### src/rtl/hazard_controller.sv
// ---------------------------------------------------------------------------
// hazard_controller
// Pipeline sequencing controller for a 5-stage CPU.
// It handles three kinds of event:
//   - load-use hazards that forwarding cannot cover (one-cycle stall + bubble)
//   - multi-cycle data-memory accesses (full pipeline freeze)
//   - taken branches (flush of the wrong-path IF/ID and ID/EX contents)
// It also provides program halt, a memory-timeout trap and saturating
// stall/flush performance counters.
// Control outputs are combinational from the registered state and the
// current inputs, so a control decision takes effect in the same cycle.
// The halt and timeout flags and the counters are registered.
// ---------------------------------------------------------------------------
`timescale 1ns/1ps

module hazard_controller #(
    parameter int REG_W       = 4,
    parameter int R0_ZERO     = 1,
    parameter int MEM_TIMEOUT = 255,
    parameter int CNT_W       = 16
) (
    input  logic             clk,
    input  logic             rst_n,
    input  logic [REG_W-1:0] id_rs1,
    input  logic [REG_W-1:0] id_rs2,
    input  logic             id_rs1_used,
    input  logic             id_rs2_used,
    input  logic [REG_W-1:0] ex_reg_dst,
    input  logic             ex_wr,
    input  logic             ex_mem_rd,
    input  logic             ex_branch_taken,
    input  logic             mem_req,
    input  logic             mem_ready,
    input  logic             wb_halt,
    output logic             pc_stall,
    output logic             if_id_stall,
    output logic             if_id_flush,
    output logic             id_ex_stall,
    output logic             id_ex_flush,
    output logic             ex_mem_stall,
    output logic             mem_wb_bubble,
    output logic             halted,
    output logic             mem_timeout,
    output logic [CNT_W-1:0] stall_cycles,
    output logic [CNT_W-1:0] flush_count
);

    // The wait counter is 8 bits wide, so the timeout limit must fit in 8 bits.
    localparam int         WAIT_W  = 8;
    localparam logic [WAIT_W-1:0] TMO_LIM = WAIT_W'(MEM_TIMEOUT);
    localparam logic [CNT_W-1:0]  CNT_MAX = {CNT_W{1'b1}};
    // A limit of 0 or 1 means the very first frozen cycle already times out.
    localparam logic       TMO_IMMEDIATE = (MEM_TIMEOUT <= 1) ? 1'b1 : 1'b0;

    typedef enum logic [1:0] {
        ST_RUN      = 2'd0,
        ST_MEM_WAIT = 2'd1,
        ST_HALT     = 2'd2
    } state_t;

    state_t            r_state;
    logic [WAIT_W-1:0] r_wait_cnt;
    logic              r_halted;
    logic              r_mem_timeout;
    logic [CNT_W-1:0]  r_stall_cycles;
    logic [CNT_W-1:0]  r_flush_count;

    logic              w_freeze;
    logic              w_dst_is_zero;
    logic              w_rs1_hit;
    logic              w_rs2_hit;
    logic              w_load_use;
    logic [WAIT_W-1:0] w_wait_inc;
    logic              w_wait_expired;

    // Hazard detection: load in EX whose destination feeds an ID source.
    always_comb begin
        w_dst_is_zero = 1'b0;
        w_rs1_hit     = 1'b0;
        w_rs2_hit     = 1'b0;
        w_load_use    = 1'b0;
        if (R0_ZERO != 0) begin
            w_dst_is_zero = (ex_reg_dst == {REG_W{1'b0}});
        end else begin
            w_dst_is_zero = 1'b0;
        end
        w_rs1_hit  = id_rs1_used && (id_rs1 == ex_reg_dst);
        w_rs2_hit  = id_rs2_used && (id_rs2 == ex_reg_dst);
        w_load_use = ex_mem_rd && ex_wr && !w_dst_is_zero && (w_rs1_hit || w_rs2_hit);
    end

    // Freeze condition and wait-counter arithmetic for the memory-wait path.
    always_comb begin
        w_freeze       = 1'b0;
        w_wait_inc     = r_wait_cnt + {{(WAIT_W-1){1'b0}}, 1'b1};
        w_wait_expired = 1'b0;
        if (r_state != ST_HALT) begin
            w_freeze = mem_req && !mem_ready;
        end else begin
            w_freeze = 1'b0;
        end
        w_wait_expired = (w_wait_inc >= TMO_LIM);
    end

    // Pipeline control outputs: halt and freeze dominate, then branch, then load-use.
    always_comb begin
        pc_stall      = 1'b0;
        if_id_stall   = 1'b0;
        if_id_flush   = 1'b0;
        id_ex_stall   = 1'b0;
        id_ex_flush   = 1'b0;
        ex_mem_stall  = 1'b0;
        mem_wb_bubble = 1'b0;
        if ((r_state == ST_HALT) || w_freeze) begin
            // Whole pipeline holds; a taken branch waits in the frozen EX stage.
            pc_stall      = 1'b1;
            if_id_stall   = 1'b1;
            id_ex_stall   = 1'b1;
            ex_mem_stall  = 1'b1;
            mem_wb_bubble = 1'b1;
        end else if (ex_branch_taken) begin
            // Any dependent instruction behind the branch is wrong-path anyway.
            if_id_flush   = 1'b1;
            id_ex_flush   = 1'b1;
        end else if (w_load_use) begin
            // One bubble lets the load reach MEM, where forwarding covers it.
            pc_stall      = 1'b1;
            if_id_stall   = 1'b1;
            id_ex_flush   = 1'b1;
        end else begin
            pc_stall      = 1'b0;
            if_id_stall   = 1'b0;
        end
    end

    // Sequencing FSM with wait counter, halt flag and sticky timeout flag.
    always_ff @(posedge clk or negedge rst_n) begin
        if (!rst_n) begin
            r_state       <= ST_RUN;
            r_wait_cnt    <= {WAIT_W{1'b0}};
            r_halted      <= 1'b0;
            r_mem_timeout <= 1'b0;
        end else begin
            case (r_state)
                ST_RUN: begin
                    if (wb_halt) begin
                        r_state    <= ST_HALT;
                        r_halted   <= 1'b1;
                    end else if (w_freeze) begin
                        if (TMO_IMMEDIATE) begin
                            r_state       <= ST_HALT;
                            r_halted      <= 1'b1;
                            r_mem_timeout <= 1'b1;
                        end else begin
                            r_state       <= ST_MEM_WAIT;
                        end
                        r_wait_cnt <= {{(WAIT_W-1){1'b0}}, 1'b1};
                    end else begin
                        r_state    <= ST_RUN;
                        r_wait_cnt <= {WAIT_W{1'b0}};
                    end
                end
                ST_MEM_WAIT: begin
                    if (wb_halt) begin
                        r_state    <= ST_HALT;
                        r_halted   <= 1'b1;
                    end else if (w_freeze) begin
                        r_wait_cnt <= w_wait_inc;
                        if (w_wait_expired) begin
                            r_state       <= ST_HALT;
                            r_halted      <= 1'b1;
                            r_mem_timeout <= 1'b1;
                        end else begin
                            r_state       <= ST_MEM_WAIT;
                        end
                    end else begin
                        // Access completed (or was withdrawn): back to normal flow.
                        r_state    <= ST_RUN;
                        r_wait_cnt <= {WAIT_W{1'b0}};
                    end
                end
                ST_HALT: begin
                    // Only reset leaves HALT.
                    r_state    <= ST_HALT;
                    r_halted   <= 1'b1;
                end
                default: begin
                    r_state    <= ST_RUN;
                    r_wait_cnt <= {WAIT_W{1'b0}};
                end
            endcase
        end
    end

    // Saturating performance counters; frozen in HALT.
    always_ff @(posedge clk or negedge rst_n) begin
        if (!rst_n) begin
            r_stall_cycles <= {CNT_W{1'b0}};
            r_flush_count  <= {CNT_W{1'b0}};
        end else begin
            if ((r_state != ST_HALT) && pc_stall && (r_stall_cycles != CNT_MAX)) begin
                r_stall_cycles <= r_stall_cycles + {{(CNT_W-1){1'b0}}, 1'b1};
            end else begin
                r_stall_cycles <= r_stall_cycles;
            end
            if ((r_state != ST_HALT) && if_id_flush && (r_flush_count != CNT_MAX)) begin
                r_flush_count <= r_flush_count + {{(CNT_W-1){1'b0}}, 1'b1};
            end else begin
                r_flush_count <= r_flush_count;
            end
        end
    end

    assign halted       = r_halted;
    assign mem_timeout  = r_mem_timeout;
    assign stall_cycles = r_stall_cycles;
    assign flush_count  = r_flush_count;

endmodule

### config.mk
export PLATFORM = ihp-sg13g2
export DESIGN_NAME = hazard_controller
export DESIGN_NICKNAME = d
export VERILOG_FILES = /design/src/rtl/hazard_controller.sv
export SDC_FILE = /design/constraint.sdc
export NUM_CORES = 1
export LEC_CHECK = 0
export BUFFER_PORTS_ARGS = -buffer_cell sg13g2_buf_2
export CAP_MARGIN = 10
export CORE_UTILIZATION = 30
export CTS_BUF_LIST = sg13g2_buf_8
export DETAILED_ROUTE_END_ITERATION = 6
export PLACE_DENSITY_LB_ADDON = 0.08
export SYNTH_ARGS = -nofsm -noshare
export SYNTH_HDL_FRONTEND = slang
export SYNTH_SLANG_ARGS = --single-unit
export TNS_END_PERCENT = 50
### constraint.sdc
create_clock -name clk -period 1.8 [get_ports clk]
set_input_delay 0.45 -clock clk [delete_from_list [all_inputs] [get_ports clk]]
set_output_delay 0.45 -clock clk [all_outputs]
set_load 0.01 [all_outputs]
Yosys cells after proc, flatten, opt, wreduce, memory -nomap -nowiden:

Index checks and enable logic that the tools add are counted.

* flip-flop bits (word level): 44
* input bits: 22
* word-level logic and storage cells: 69

* $add $sub $neg: 3
* order comparisons: 1
* equality and inequality tests: 12
* mux-type cells: 25
* bitwise operators: 2
* reductions and logical operators: 20

Operator list (number)
* 16-bit by 1-bit adder with 16-bit output (second input constant): 2
* 16-bit inequality test (second input constant): 2
* 8-bit two-way mux: 3
* 8-bit case mux with 3 select lines: 1
* 1-bit two-way mux: 15
* 1-bit logical AND: 10
* 8-bit by 1-bit adder with 8-bit output (second input constant): 1
* 4-bit equality test: 2
* 8-bit greater-or-equal comparator (second input constant): 1
* 2-bit two-way mux: 4
* 2-bit inequality test (second input constant): 4
* 4-bit AND reduction: 2
* 3-bit inequality test (second input constant): 2
* 2-bit case mux with 3 select lines: 1
* 4-bit zero test: 1
* 1-bit case mux with 3 select lines: 1
* 3-bit AND reduction: 1
* 3-bit nonzero test: 1
* 2-bit by 1-bit equality test with 1-bit output (second input constant): 1
* 2-bit equality test (second input constant): 1
* 1-bit zero test: 2
* 2-bit zero test: 1
* 1-bit logical OR: 2
* 1-bit inverter: 2

Logic depth before layout (Yosys ltp):

Gate-level depths: netlist of run 1.

* depth in word-level cells: 9
* depth in mapped cells: 8
* mapped depth without buffers: 7

Worst setup path before layout of run 1:

Ideal clock, no wire load.

* path kind: input port to output port
* start point: in ex_reg_dst[0]
* end point: out pc_stall
* data arrival time: 1.119 ns
* data required time: 1.350 ns
* slack: 0.231 ns
* stages on the path: 6
* path buffers: 1
* cell sequence: or4_1 nand3_1 nor3_1 o21ai_1 nand2_1 buf_1

* cells in the longest elaborated chain, start to end: 7

RTL lines
* start, declared: RTL line 28 `input logic [REG_W-1:0] ex_reg_dst,`
* 4-bit equality test (tied with other cells): RTL line 87 `w_rs1_hit = id_rs1_used && (id_rs1 == ex_reg_dst);`
* 1-bit logical AND (tied with other cells): RTL line 87
* 1-bit logical OR or 1-bit logical AND (tied branches): RTL line 89 `w_load_use = ex_mem_rd && ex_wr && !w_dst_is_zero && (w_rs1_hit || w_rs2_hit);`
* 1-bit logical AND (*): RTL line 89
* 1-bit two-way mux (*) (3 in series)
* end, declared: RTL line 35 `output logic pc_stall,`

Every way passes the cells marked *; elsewhere a longest branch is shown, timed or not.

Worst setup path in the final report of run 1:

* start point: in ex_reg_dst[0]
* end point: out if_id_stall

* cells in the longest elaborated chain, start to end: 7

RTL lines
* 4-bit equality test (tied with other cells): RTL line 87
* 1-bit logical AND (tied with other cells): RTL line 87
* 1-bit logical OR or 1-bit logical AND (tied branches): RTL line 89
* 1-bit logical AND (*): RTL line 89
* 1-bit two-way mux (*): RTL line 125 `end else if (w_load_use) begin`
* 1-bit two-way mux (*): RTL line 121 `end else if (ex_branch_taken) begin`
* 1-bit two-way mux (*): RTL line 114 `if ((r_state == ST_HALT) || w_freeze) begin`
* end, declared: RTL line 36 `output logic if_id_stall,`

Marks and branches as above.

==> results by group, run 1 <==
Route
  – Final ANT Viol Nets: 0
  – Post-route DRC: 0
  – Avg Vias per Cell: 5.78
  – Metal2 Wirelength: 4210 um
  – Metal3 routed WL: 3590 um
  – Drt wl/cell: 24.8 um
  – Routed wl Metal4: 60 um
  – DRT Pass-1 Iters: 4
  – Total number of vias: 1831
  – Initial drt markers: 88
  – Drt total wl: 7860 um

Global routing
  – First-pass GRT wire length: 12700 um
  – Vias in the first global route: 1992
  – Initial antenna violation count: 0
  – Total congestion overflow: 0
  – Total global-route track usage: 0.0479
  – Largest net degree at the start of global routing: 9

Die
  – Core area: 13200 sq um
  – Chip width: 152 um
  – Die area: 23200 sq um
  – # rows: 30
  – IO Count: 63
  – N_taps: 0
  – Height of the die: 152 um
  – Initial core utilization: 0.312

Final layout
  – Commonest non-fill, non-tap cell in the layout: buf_2
  – Diodes inserted: 0
  – Core Util, Final: 0.378
  – Most frequent cells in the layout: 63 x buf_2, 44 x dfrbpq_1
  – Share of cells above drive strength 1: 0.246
  – Area delta synth->final: 21.3%
  – Nets@finish: 337
  – Fill count: 849

Placement
  – Port Buffer Count: 62
  – RePlAce Congestion: 0.501
  – DP HPWL: 6340 um

Timing
  – RSZ-0062 raised after global routing: false
  – Setup Skew: 1.59 ps
  – Max-slew violation count: 0
  – Final period utilization: 0.924
  – Relative slew margins: 0.864
  – Setup TNS: 0 ps
  – Fin. Hold Viols: 0
  – Worst-Margin Slew: 341 ps
  – Achievable Freq: 0.601 GHz
  – Period minus WS final: 1660 ps
  – Final setup viols: 0
  – Max-fanout violation count: 0

Critical path
  – Slowest cell delay on critical path: 200 ps
  – CP Launch Type: primary input
  – Critical Path AT: 1210 ps
  – Top delay family on crit path: simple AND/OR/NAND/NOR gates
  – Crit-path slowest cell: nor4_2
  – FF-to-FF End: stall_cycles[8]$_DFFE_PN0P_
  – Worst-path cell chain: buf_2, nand2b_1, nand4_1, nor4_2, o21ai_1, nand2_1, buf_2
  – R2R Setup Slk: 390 ps
  – CP Capture Type: primary output
  – CP bufs+invs: 2
  – Worst Path Max Fanout: 4
  – Critical Path Most Common Cell: buf_2
  – Worst r2r src: stall_cycles[8]$_DFFE_PN0P_
  – Reg2reg path depth: 6
  – Crit path kind: primary input to primary output
  – CP required: 1350 ps

Logic synthesis
  – Top post-synthesis cells by area: dfrbpq_1 52%, xnor2_1 6.7%, xor2_1 6.7%, nand2_1 3.3%, nor2_1 3.3%
  – Mapped Cells: 231
  – FF+latch count, synth: 44
  – Sequential share of the synthesized area: 0.523
  – Ys flop type: dfrbpq_1
  – Synthesized area: 4120 sq um
  – Post-synth top area share: 0.523
  – Yosys warnings: 1
  – Cell taking the most area after synthesis: dfrbpq_1
  – Synth cell types: 29
  – Syn avg cell area: 17.8 sq um
  – Syn_nets: 253

Pwr
  – PwrDens: 522 nW/um^2
  – Maximum vdd drop: 4530 uV
  – P_leak: 534 nW

Hold path
  – Hold Crit Depth: 1
  – Worst Hold Path EP: stall_cycles[6]$_DFFE_PN0P_
  – HP Start: stall_cycles[6]$_DFFE_PN0P_
  – HP Class: flop to flop

Clock network
  – Hold-fix buffers at CTS: 0
  – Clk sinks: 44
  – CTS tree: done
  – # Post-CTS Setup Buffers: 0
  – H-Tree Level Count: 3
  – Worst-Skew Late Latency: 170 ps
  – CTS Root Cell: buf_8
  – Clock slew at reported path FFs: 30 ps
  – CTS resizes: 0
  – CTS buffer count: 9
  – Deepest clock path buffer count: 2

Run
  – Maxcap violations: 0

Outcome
  – Outcome: finished clean
==> worst max path at each step <==
stage,startpoint,endpoint,cells past startpoint
floorplan,ex_reg_dst[0],pc_stall,6
global placement,ex_reg_dst[2],if_id_stall,7
detailed placement,ex_reg_dst[2],pc_stall,7
CTS,ex_reg_dst[2],pc_stall,7
global route,ex_reg_dst[0],pc_stall,7
finish,ex_reg_dst[0],if_id_stall,7
==> where the power goes <==
| part | switching [mW] | internal, mW | total [mW] |
|---|---|---|---|
| Clock | 0.249 | 0.374 | 0.623 |
| Sequential | 0.0906 | 1.48 | 1.57 |
| Combinational | 0.230 | 0.183 | 0.414 |
| Total | 0.570 | 2.04 | 2.61 |
==> logic make-up (layout without fill, tap and decap cells) <==
family	count (synthesis)	after routing	share of synthesized area
and+or+nand+nor	115	115	0.261
AOI/OAI and AO/OA	17	17	0.0431
xor gates and xnor gates	38	38	0.134
muxes	3	3	0.0132
DFF	44	44	0.523
buffers and inverters	14	100	0.0264
==> routing by layer <==
metal | part of all wire | up-vias | global-route usage
Metal1 | - | 1002 | -
Metal2 | 0.53 | 817 | 0.118
Metal3 | 0.46 | 10 | 0.0779
Metal4 | 0.0076 | 2 | 0
Metal5 | 0.00025 | - | 0
==> Yosys cell counts, types with 2 or more instances <==
library cell,count
nand2_1,19
nor4_1,8
dfrbpq_1,44
and3_1,5
nand2b_1,10
a21o_1,4
nor3_1,12
nor2_1,19
buf_1,3
a21oi_1,4
nand3_1,15
nor2b_1,6
nor3_2,2
xor2_1,19
a22oi_1,2
nand4_1,11
and4_1,2
inv_1,9
and2_1,2
o21ai_1,6
xnor2_1,19
mux2_1,3
==> registers in the layout, summed over array words and instances (netlist names) <==
signal / flops
r_state: 2
r_wait_cnt: 8
stall_cycles: 16
halted: 1
mem_timeout: 1
flush_count: 16
==> metrics by stage <==
step           power (mW)  setup slack, ps  cells  instance area [sq um]  hold slack [ps]
4_1_cts              2.64             99.4    317                   4990              295
2_1_floorplan        1.80              231    231                   4120              290
6_report             2.61              136    317                   5000              288
3_5_place_dp         2.01              102    304                   4760              286
3_3_place_gp         2.01              116    304                   4760              281
5_1_grt              2.73             20.1    317                   5000              304
==> cell type report <==
class                   instances  area, sq um  area share
inverters                       9         49.0     0.00980
flip-flops and latches         44         2160       0.431
clock buffers                   9          212      0.0425
multi-input cells             173         1870       0.373
repair buffers                 78          697       0.139
clock inverters                 4         21.8     0.00435
No activity file was read; power rests on OpenSTA's default activity.
==> run 2: changes to the inputs <==
--- a/config.mk
+++ b/config.mk
@@ -11,6 +11,7 @@
 export CTS_BUF_LIST = sg13g2_buf_8
 export DETAILED_ROUTE_END_ITERATION = 6
 export PLACE_DENSITY_LB_ADDON = 0.08
+export RECOVER_POWER = 100
 export SYNTH_ARGS = -nofsm -noshare
 export SYNTH_HDL_FRONTEND = slang
 export SYNTH_SLANG_ARGS = --single-unit
==> run 2 against run 1 <==
Against the previous run:
- hold slack got worse by 1.4 ps
- sequential share of layout area rose by 0.98 points
- critical path depth did not move
- critical path type unchanged
- total power fell by 1.3%
- core utilization fell by 0.84 points
- first-iteration DRC count rose by 6.8%
- design area fell by 2.2%
- global-route usage did not move
- clock power barely moved
- register-to-register slack barely moved
- maximum frequency rose by 0.86%
==> results by group, run 2 (same netlist as run 1, synthesis figures left out) <==
Outcome
  – Outcome: finished clean

Die
  – Chip width: 152 um (unchanged)
  – N_taps: 0 (unchanged)
  – Core area: 13200 sq um (unchanged)
  – IO Count: 63 (unchanged)
  – Height of the die: 152 um (unchanged)
  – Initial core utilization: 0.312 (unchanged)
  – Die area: 23200 sq um (unchanged)
  – # rows: 30 (unchanged)

Timing
  – Worst-Margin Slew: 429 ps (+87.7 ps)
  – Final setup viols: 0 (unchanged)
  – Fin. Hold Viols: 0 (unchanged)
  – Achievable Freq: 0.606 GHz (+0.86%)
  – Setup Skew: 1.21 ps (-0.380 ps)
  – Relative slew margins: 0.829 (-0.0350)
  – Period minus WS final: 1650 ps (-14.1 ps)
  – Setup TNS: 0 ps (unchanged)
  – RSZ-0062 raised after global routing: false
  – Max-slew violation count: 0 (unchanged)
  – Final period utilization: 0.917 (-0.00785)
  – Max-fanout violation count: 0 (unchanged)
  – Hold WS: 287 ps (-1.43 ps)

Final layout
  – Fill count: 873 (+2.8%)
  – Share of cells above drive strength 1: 0.0946 (-0.151)
  – Commonest non-fill, non-tap cell in the layout: buf_1
  – Nets@finish: 337 (unchanged)
  – Area delta synth->final: 18.6%
  – Multi-input logic area: 1850 sq um (-0.68%)
  – Reg area: 2160 sq um (unchanged)
  – Diodes inserted: 0 (unchanged)
  – Most frequent cells in the layout: 60 x buf_1, 44 x dfrbpq_1

Clock network
  – Deepest clock path buffer count: 2 (unchanged)
  – CTS Root Cell: buf_8
  – Clock slew at reported path FFs: 30 ps (about the same)
  – CTS tree: done
  – H-Tree Level Count: 3 (unchanged)
  – CTS buffer count: 9 (unchanged)
  – Clk sinks: 44 (unchanged)
  – Worst-Skew Late Latency: 170 ps (about the same)
  – # Post-CTS Setup Buffers: 0 (unchanged)

Critical path
  – CP Launch Type: primary input
  – Reg2reg path depth: 6 (unchanged)
  – Critical Path AT: 1200 ps (about the same)
  – Crit path kind: primary input to primary output
  – Worst Path Max Fanout: 4 (unchanged)
  – CP required: 1350 ps (about the same)
  – CP Capture Type: primary output

Global routing
  – Vias in the first global route: 1992 (unchanged)
  – First-pass GRT wire length: 12700 um (unchanged)
  – Total global-route track usage: 0.0479 (unchanged)
  – Largest net degree at the start of global routing: 9 (unchanged)
  – Total congestion overflow: 0 (unchanged)
  – Initial antenna violation count: 0 (unchanged)

Pwr
  – P_leak: 535 nW (+0.16%)
  – PwrDens: 526 nW/um^2 (+0.90%)
  – Maximum vdd drop: 4530 uV (about the same)
  – Total Power: 2.57 mW (-1.3%)

Run
  – Maxcap violations: 0 (unchanged)

Placement
  – DP HPWL: 6340 um (unchanged)
  – Port Buffer Count: 62 (unchanged)
  – RePlAce Congestion: 0.501 (unchanged)

Route
  – Drt wl/cell: 24.7 um (-0.23%)
  – Drt total wl: 7840 um (-0.23%)
  – Initial drt markers: 94 (+6.8%)
  – Avg Vias per Cell: 5.81 (+0.60%)
  – Post-route DRC: 0 (unchanged)
  – Final ANT Viol Nets: 0 (unchanged)
  – Routed wl Metal4: 60 um (unchanged)
  – Metal2 Wirelength: 4180 um (-0.64%)
  – DRT Pass-1 Iters: 4 (unchanged)
  – Total number of vias: 1842 (+0.60%)
  – Metal3 routed WL: 3600 um (+0.28%)

Hold path
  – HP Class: flop to flop
  – Hold Crit Depth: 1 (unchanged)
## run 2: cell types whose count changed in the layout (fill, tap and decap cells not counted)
| cell | change |
|---|---|
| a21oi_1 | +1 |
| a21oi_2 | -1 |
| buf_1 | +46 |
| buf_2 | -45 |
| buf_8 | -1 |
| nor3_1 | +1 |
| nor3_2 | -1 |
## run 2: path summary, 6_finish.rpt
kind                                             start                           end  slack, ps
max                                      ex_reg_dst[0]                      pc_stall        150
min                        stall_cycles[6]$_DFFE_PN0P_   stall_cycles[6]$_DFFE_PN0P_        290
max reg2reg                stall_cycles[8]$_DFFE_PN0P_   stall_cycles[8]$_DFFE_PN0P_        400
min reg2reg                stall_cycles[6]$_DFFE_PN0P_   stall_cycles[6]$_DFFE_PN0P_        290
max in group asynchronous                        rst_n  stall_cycles[14]$_DFFE_PN0P_        710
min in group asynchronous                        rst_n    flush_count[8]$_DFFE_PN0P_        550
## run 2: report_power, final
| part | total [mW] | switching [mW] | internal (mW) |
|---|---|---|---|
| Sequential | 1.57 | 0.0897 | 1.48 |
| Combinational | 0.380 | 0.227 | 0.152 |
| Clock | 0.623 | 0.249 | 0.374 |
## run 2: worst max-delay path: stages
cell	delay (ps)
buf_2	70
nand2b_1	70
nand4_1	140
nor4_2	190
o21ai_1	120
nand2_1	70
buf_1	100
## run 2: through the flow
| step | utilization | setup WS (ps) | cells | instance area (sq um) |
|---|---|---|---|---|
| 3_3_place_gp | 0.360 | 116 | 304 | 4760 |
| 6_report | 0.370 | 150 | 317 | 4890 |
| 3_5_place_dp | 0.360 | 102 | 304 | 4760 |
| 2_1_floorplan | - | 231 | 231 | 4120 |
| 4_1_cts | 0.378 | 99.4 | 317 | 4990 |
| 5_1_grt | 0.370 | 27.9 | 317 | 4890 |
## run 2: area by class of cell
cell class | count | area share
Timing Repair Buffer | 78 | 0.122
Multi-Input combinational cell | 173 | 0.379
Inverter | 9 | 0.0100
Clock inverter | 4 | 0.00445
Sequential cell | 44 | 0.441
Clock buffer | 9 | 0.0434
## run 2: repair_timing
action,4_1_cts,5_1_grt
endpoints found under the hold margin,0,0
hold buffers,0,0
endpoints found under the setup margin,0,3
resized for setup,0,1
## run 2: metal layers
layer	GRT usage	vias to the layer above	share of wire
Metal2	0.118	827	0.53
Metal3	0.0779	10	0.46
Metal5	0	-	0.00026
Metal1	-	1003	-
Metal4	0	2	0.0077
==> run 3: changes to the inputs <==
--- a/config.mk
+++ b/config.mk
@@ -10,7 +10,6 @@
 export CORE_UTILIZATION = 30
 export CTS_BUF_LIST = sg13g2_buf_8
 export DETAILED_ROUTE_END_ITERATION = 6
-export PLACE_DENSITY_LB_ADDON = 0.08
 export RECOVER_POWER = 100
 export SYNTH_ARGS = -nofsm -noshare
 export SYNTH_HDL_FRONTEND = slang
==> run 3 against run 2 <==
Against the previous run:
- clock power is 0.6% lower
- non-clock buffer count decreased by 4
- design area is 0.56% lower
- critical path depth did not move
- hold slack worse by 2.0 ps
- core utilization fell by 0.21 points
- via count is 0.98% lower
- first-iteration DRC count grew 27%
- routed wire length increased by 0.23%
- worst setup slack worse by 31 ps
- global-route usage fell by 0.055 points
==> results by group, run 3 (same netlist as run 1, synthesis figures left out) <==
Timing
  – Final period utilization: 0.934 (+0.0173)
  – Worst-Margin Slew: 357 ps (-71.8 ps)
  – Min setup slack post-route: 119 ps (-31.1 ps)
  – Period minus WS final: 1680 ps (+31.1 ps)
  – Max-fanout violation count: 0 (unchanged)
  – Max-slew violation count: 0 (unchanged)
  – Achievable Freq: 0.595 GHz (-1.8%)
  – Setup Skew: 3.37 ps (+2.15 ps)
  – Relative slew margins: 0.858 (+0.0286)
  – Final setup viols: 0 (unchanged)
  – Fin. Hold Viols: 0 (unchanged)

Route
  – Drt wl/cell: 25.1 um (+1.5%)
  – Routed wl Metal4: 43 um (-28%)
  – Final ANT Viol Nets: 0 (unchanged)
  – Metal3 routed WL: 3810 um (+5.8%)
  – Initial drt markers: 119 (+27%)
  – Avg Vias per Cell: 5.83 (+0.29%)
  – Drt total wl: 7860 um (+0.23%)
  – DRT Pass-1 Iters: 4 (unchanged)
  – Metal2 Wirelength: 4010 um (-4.1%)
  – Post-route DRC: 0 (unchanged)
  – Total number of vias: 1824 (-0.98%)

Final layout
  – Diodes inserted: 0 (unchanged)
  – Fill count: 872 (-0.11%)
  – Area delta synth->final: 18.0%
  – Most frequent cells in the layout: 55 x buf_1, 44 x dfrbpq_1
  – Share of cells above drive strength 1: 0.0990 (+0.00440)
  – Nets@finish: 333 (-1.2%)
  – Commonest non-fill, non-tap cell in the layout: buf_1

Placement
  – Place WS: 68.6 ps (-33.2 ps)
  – RePlAce Congestion: 0.566 (+13%)
  – DP HPWL: 6300 um (-0.75%)
  – Port Buffer Count: 62 (unchanged)

Die
  – Core area: 13200 sq um (unchanged)
  – IO Count: 63 (unchanged)
  – N_taps: 0 (unchanged)
  – Height of the die: 152 um (unchanged)
  – # rows: 30 (unchanged)
  – Initial core utilization: 0.312 (unchanged)
  – Die area: 23200 sq um (unchanged)
  – Chip width: 152 um (unchanged)

Critical path
  – Slowest cell delay on critical path: 200 ps (about the same)
  – CP Launch Type: primary input
  – CP Capture Type: primary output
  – Crit path kind: primary input to primary output
  – Critical Path AT: 1230 ps (+30 ps)
  – CP required: 1350 ps (about the same)
  – Crit-path slowest cell: nor4_2
  – Worst Path Max Fanout: 4 (unchanged)
  – Worst-path cell chain: buf_2, nand2b_1, nand4_1, nor4_2, o21ai_1, nand2_1, buf_2
  – Critical Path Most Common Cell: buf_2

Global routing
  – Initial antenna violation count: 0 (unchanged)
  – Total congestion overflow: 0 (unchanged)
  – Largest net degree at the start of global routing: 9 (unchanged)
  – First-pass GRT wire length: 12500 um (-0.80%)
  – Total global-route track usage: 0.0473 (-0.000552)
  – Vias in the first global route: 1988 (-0.20%)

Clock network
  – CTS buffer count: 9 (unchanged)
  – Clk sinks: 44 (unchanged)
  – CTS Root Cell: buf_8
  – CTS tree: done
  – H-Tree Level Count: 3 (unchanged)
  – Hold-fix buffers at CTS: 0 (unchanged)
  – Deepest clock path buffer count: 2 (unchanged)
  – Worst-Skew Late Latency: 170 ps (about the same)
  – Clock slew at reported path FFs: 30 ps (about the same)

Pwr
  – Maximum vdd drop: 5890 uV (+30%)
  – Reg power frac: 0.612 (+0.002)
  – PwrDens: 528 nW/um^2 (+0.37%)
  – P_leak: 538 nW (+0.59%)
  – Total Power: 2.57 mW (-0.18%)
  – Switching part of the total: 0.219 (-0.000847)
  – Combinational share of power: 0.147 (about the same)
  – Internal power: 2.01 mW (about the same)
  – P_sw: 563 uW (-0.57%)
  – Clock Power Share: 0.241 (about the same)

Outcome
  – Outcome: finished clean

Run
  – Maxcap violations: 0 (unchanged)

Hold path
  – HP Class: flop to flop
[run 3: worst paths after layout]
check / slack, ps / end / startpoint / cells past startpoint
setup reg to reg: 400 / stall_cycles[9]$_DFFE_PN0P_ / stall_cycles[8]$_DFFE_PN0P_ / 6
min in group asynchronous: 610 / stall_cycles[8]$_DFFE_PN0P_ / rst_n / 1
max in group asynchronous: 890 / stall_cycles[10]$_DFFE_PN0P_ / rst_n / 2
hold / removal: 280 / stall_cycles[3]$_DFFE_PN0P_ / stall_cycles[3]$_DFFE_PN0P_ / 1
setup / recovery: 120 / pc_stall / ex_reg_dst[1] / 7
hold reg to reg: 280 / stall_cycles[3]$_DFFE_PN0P_ / stall_cycles[3]$_DFFE_PN0P_ / 1
[run 3: layout make-up]
cell class / count / area [sq um] / area share
Timing Repair Buffer: 74 / 572 / 0.118
Sequential cell: 44 / 2160 / 0.443
Clock buffer: 9 / 212 / 0.0437
Inverter: 9 / 49.0 / 0.0101
Clock inverter: 4 / 21.8 / 0.00448
Multi-Input combinational cell: 173 / 1850 / 0.381
[run 3: worst max-delay path, delay by kind of cell]
kind | cells | cell delay [ps]
AND/OR/NAND/NOR | 4 | 480
AO/OA/AOI/OAI | 1 | 120
buffers and inverters | 2 | 180
[run 3: stage by stage]
stage,instances,cell area [sq um],hold slack [ps],setup TNS [ps],utilization
finish,313,4860,285,0,0.368
global route,313,4860,299,-12.0,0.368
CTS,312,4940,291,0,0.374
detailed placement,299,4710,279,0,0.356
global placement,299,4710,277,0,0.356
floorplan,231,4120,290,0,-
[run 3: repair_timing]
action / CTS / global route
gates resized for setup: 0 / 1
setup endpoints to repair: 0 / 3
setup buffers: 0 / 1
[run 3: power by group through the flow]
stage	sequential [mW]	combinational, mW	clock (mW)
final	1.57	0.377	0.619
after detailed placement	1.59	0.405	0
after floorplan	1.58	0.217	0
after CTS	1.57	0.411	0.636
after global routing	1.59	0.420	0.673
after global placement	1.58	0.407	0
[run 3: layer usage]
metal   up-vias  share of wire  global-route usage
Metal2      808           0.51               0.111
Metal1      998              -                   -
Metal5        -              0                   0
Metal4        0         0.0055                   0
Metal3       18           0.48              0.0819
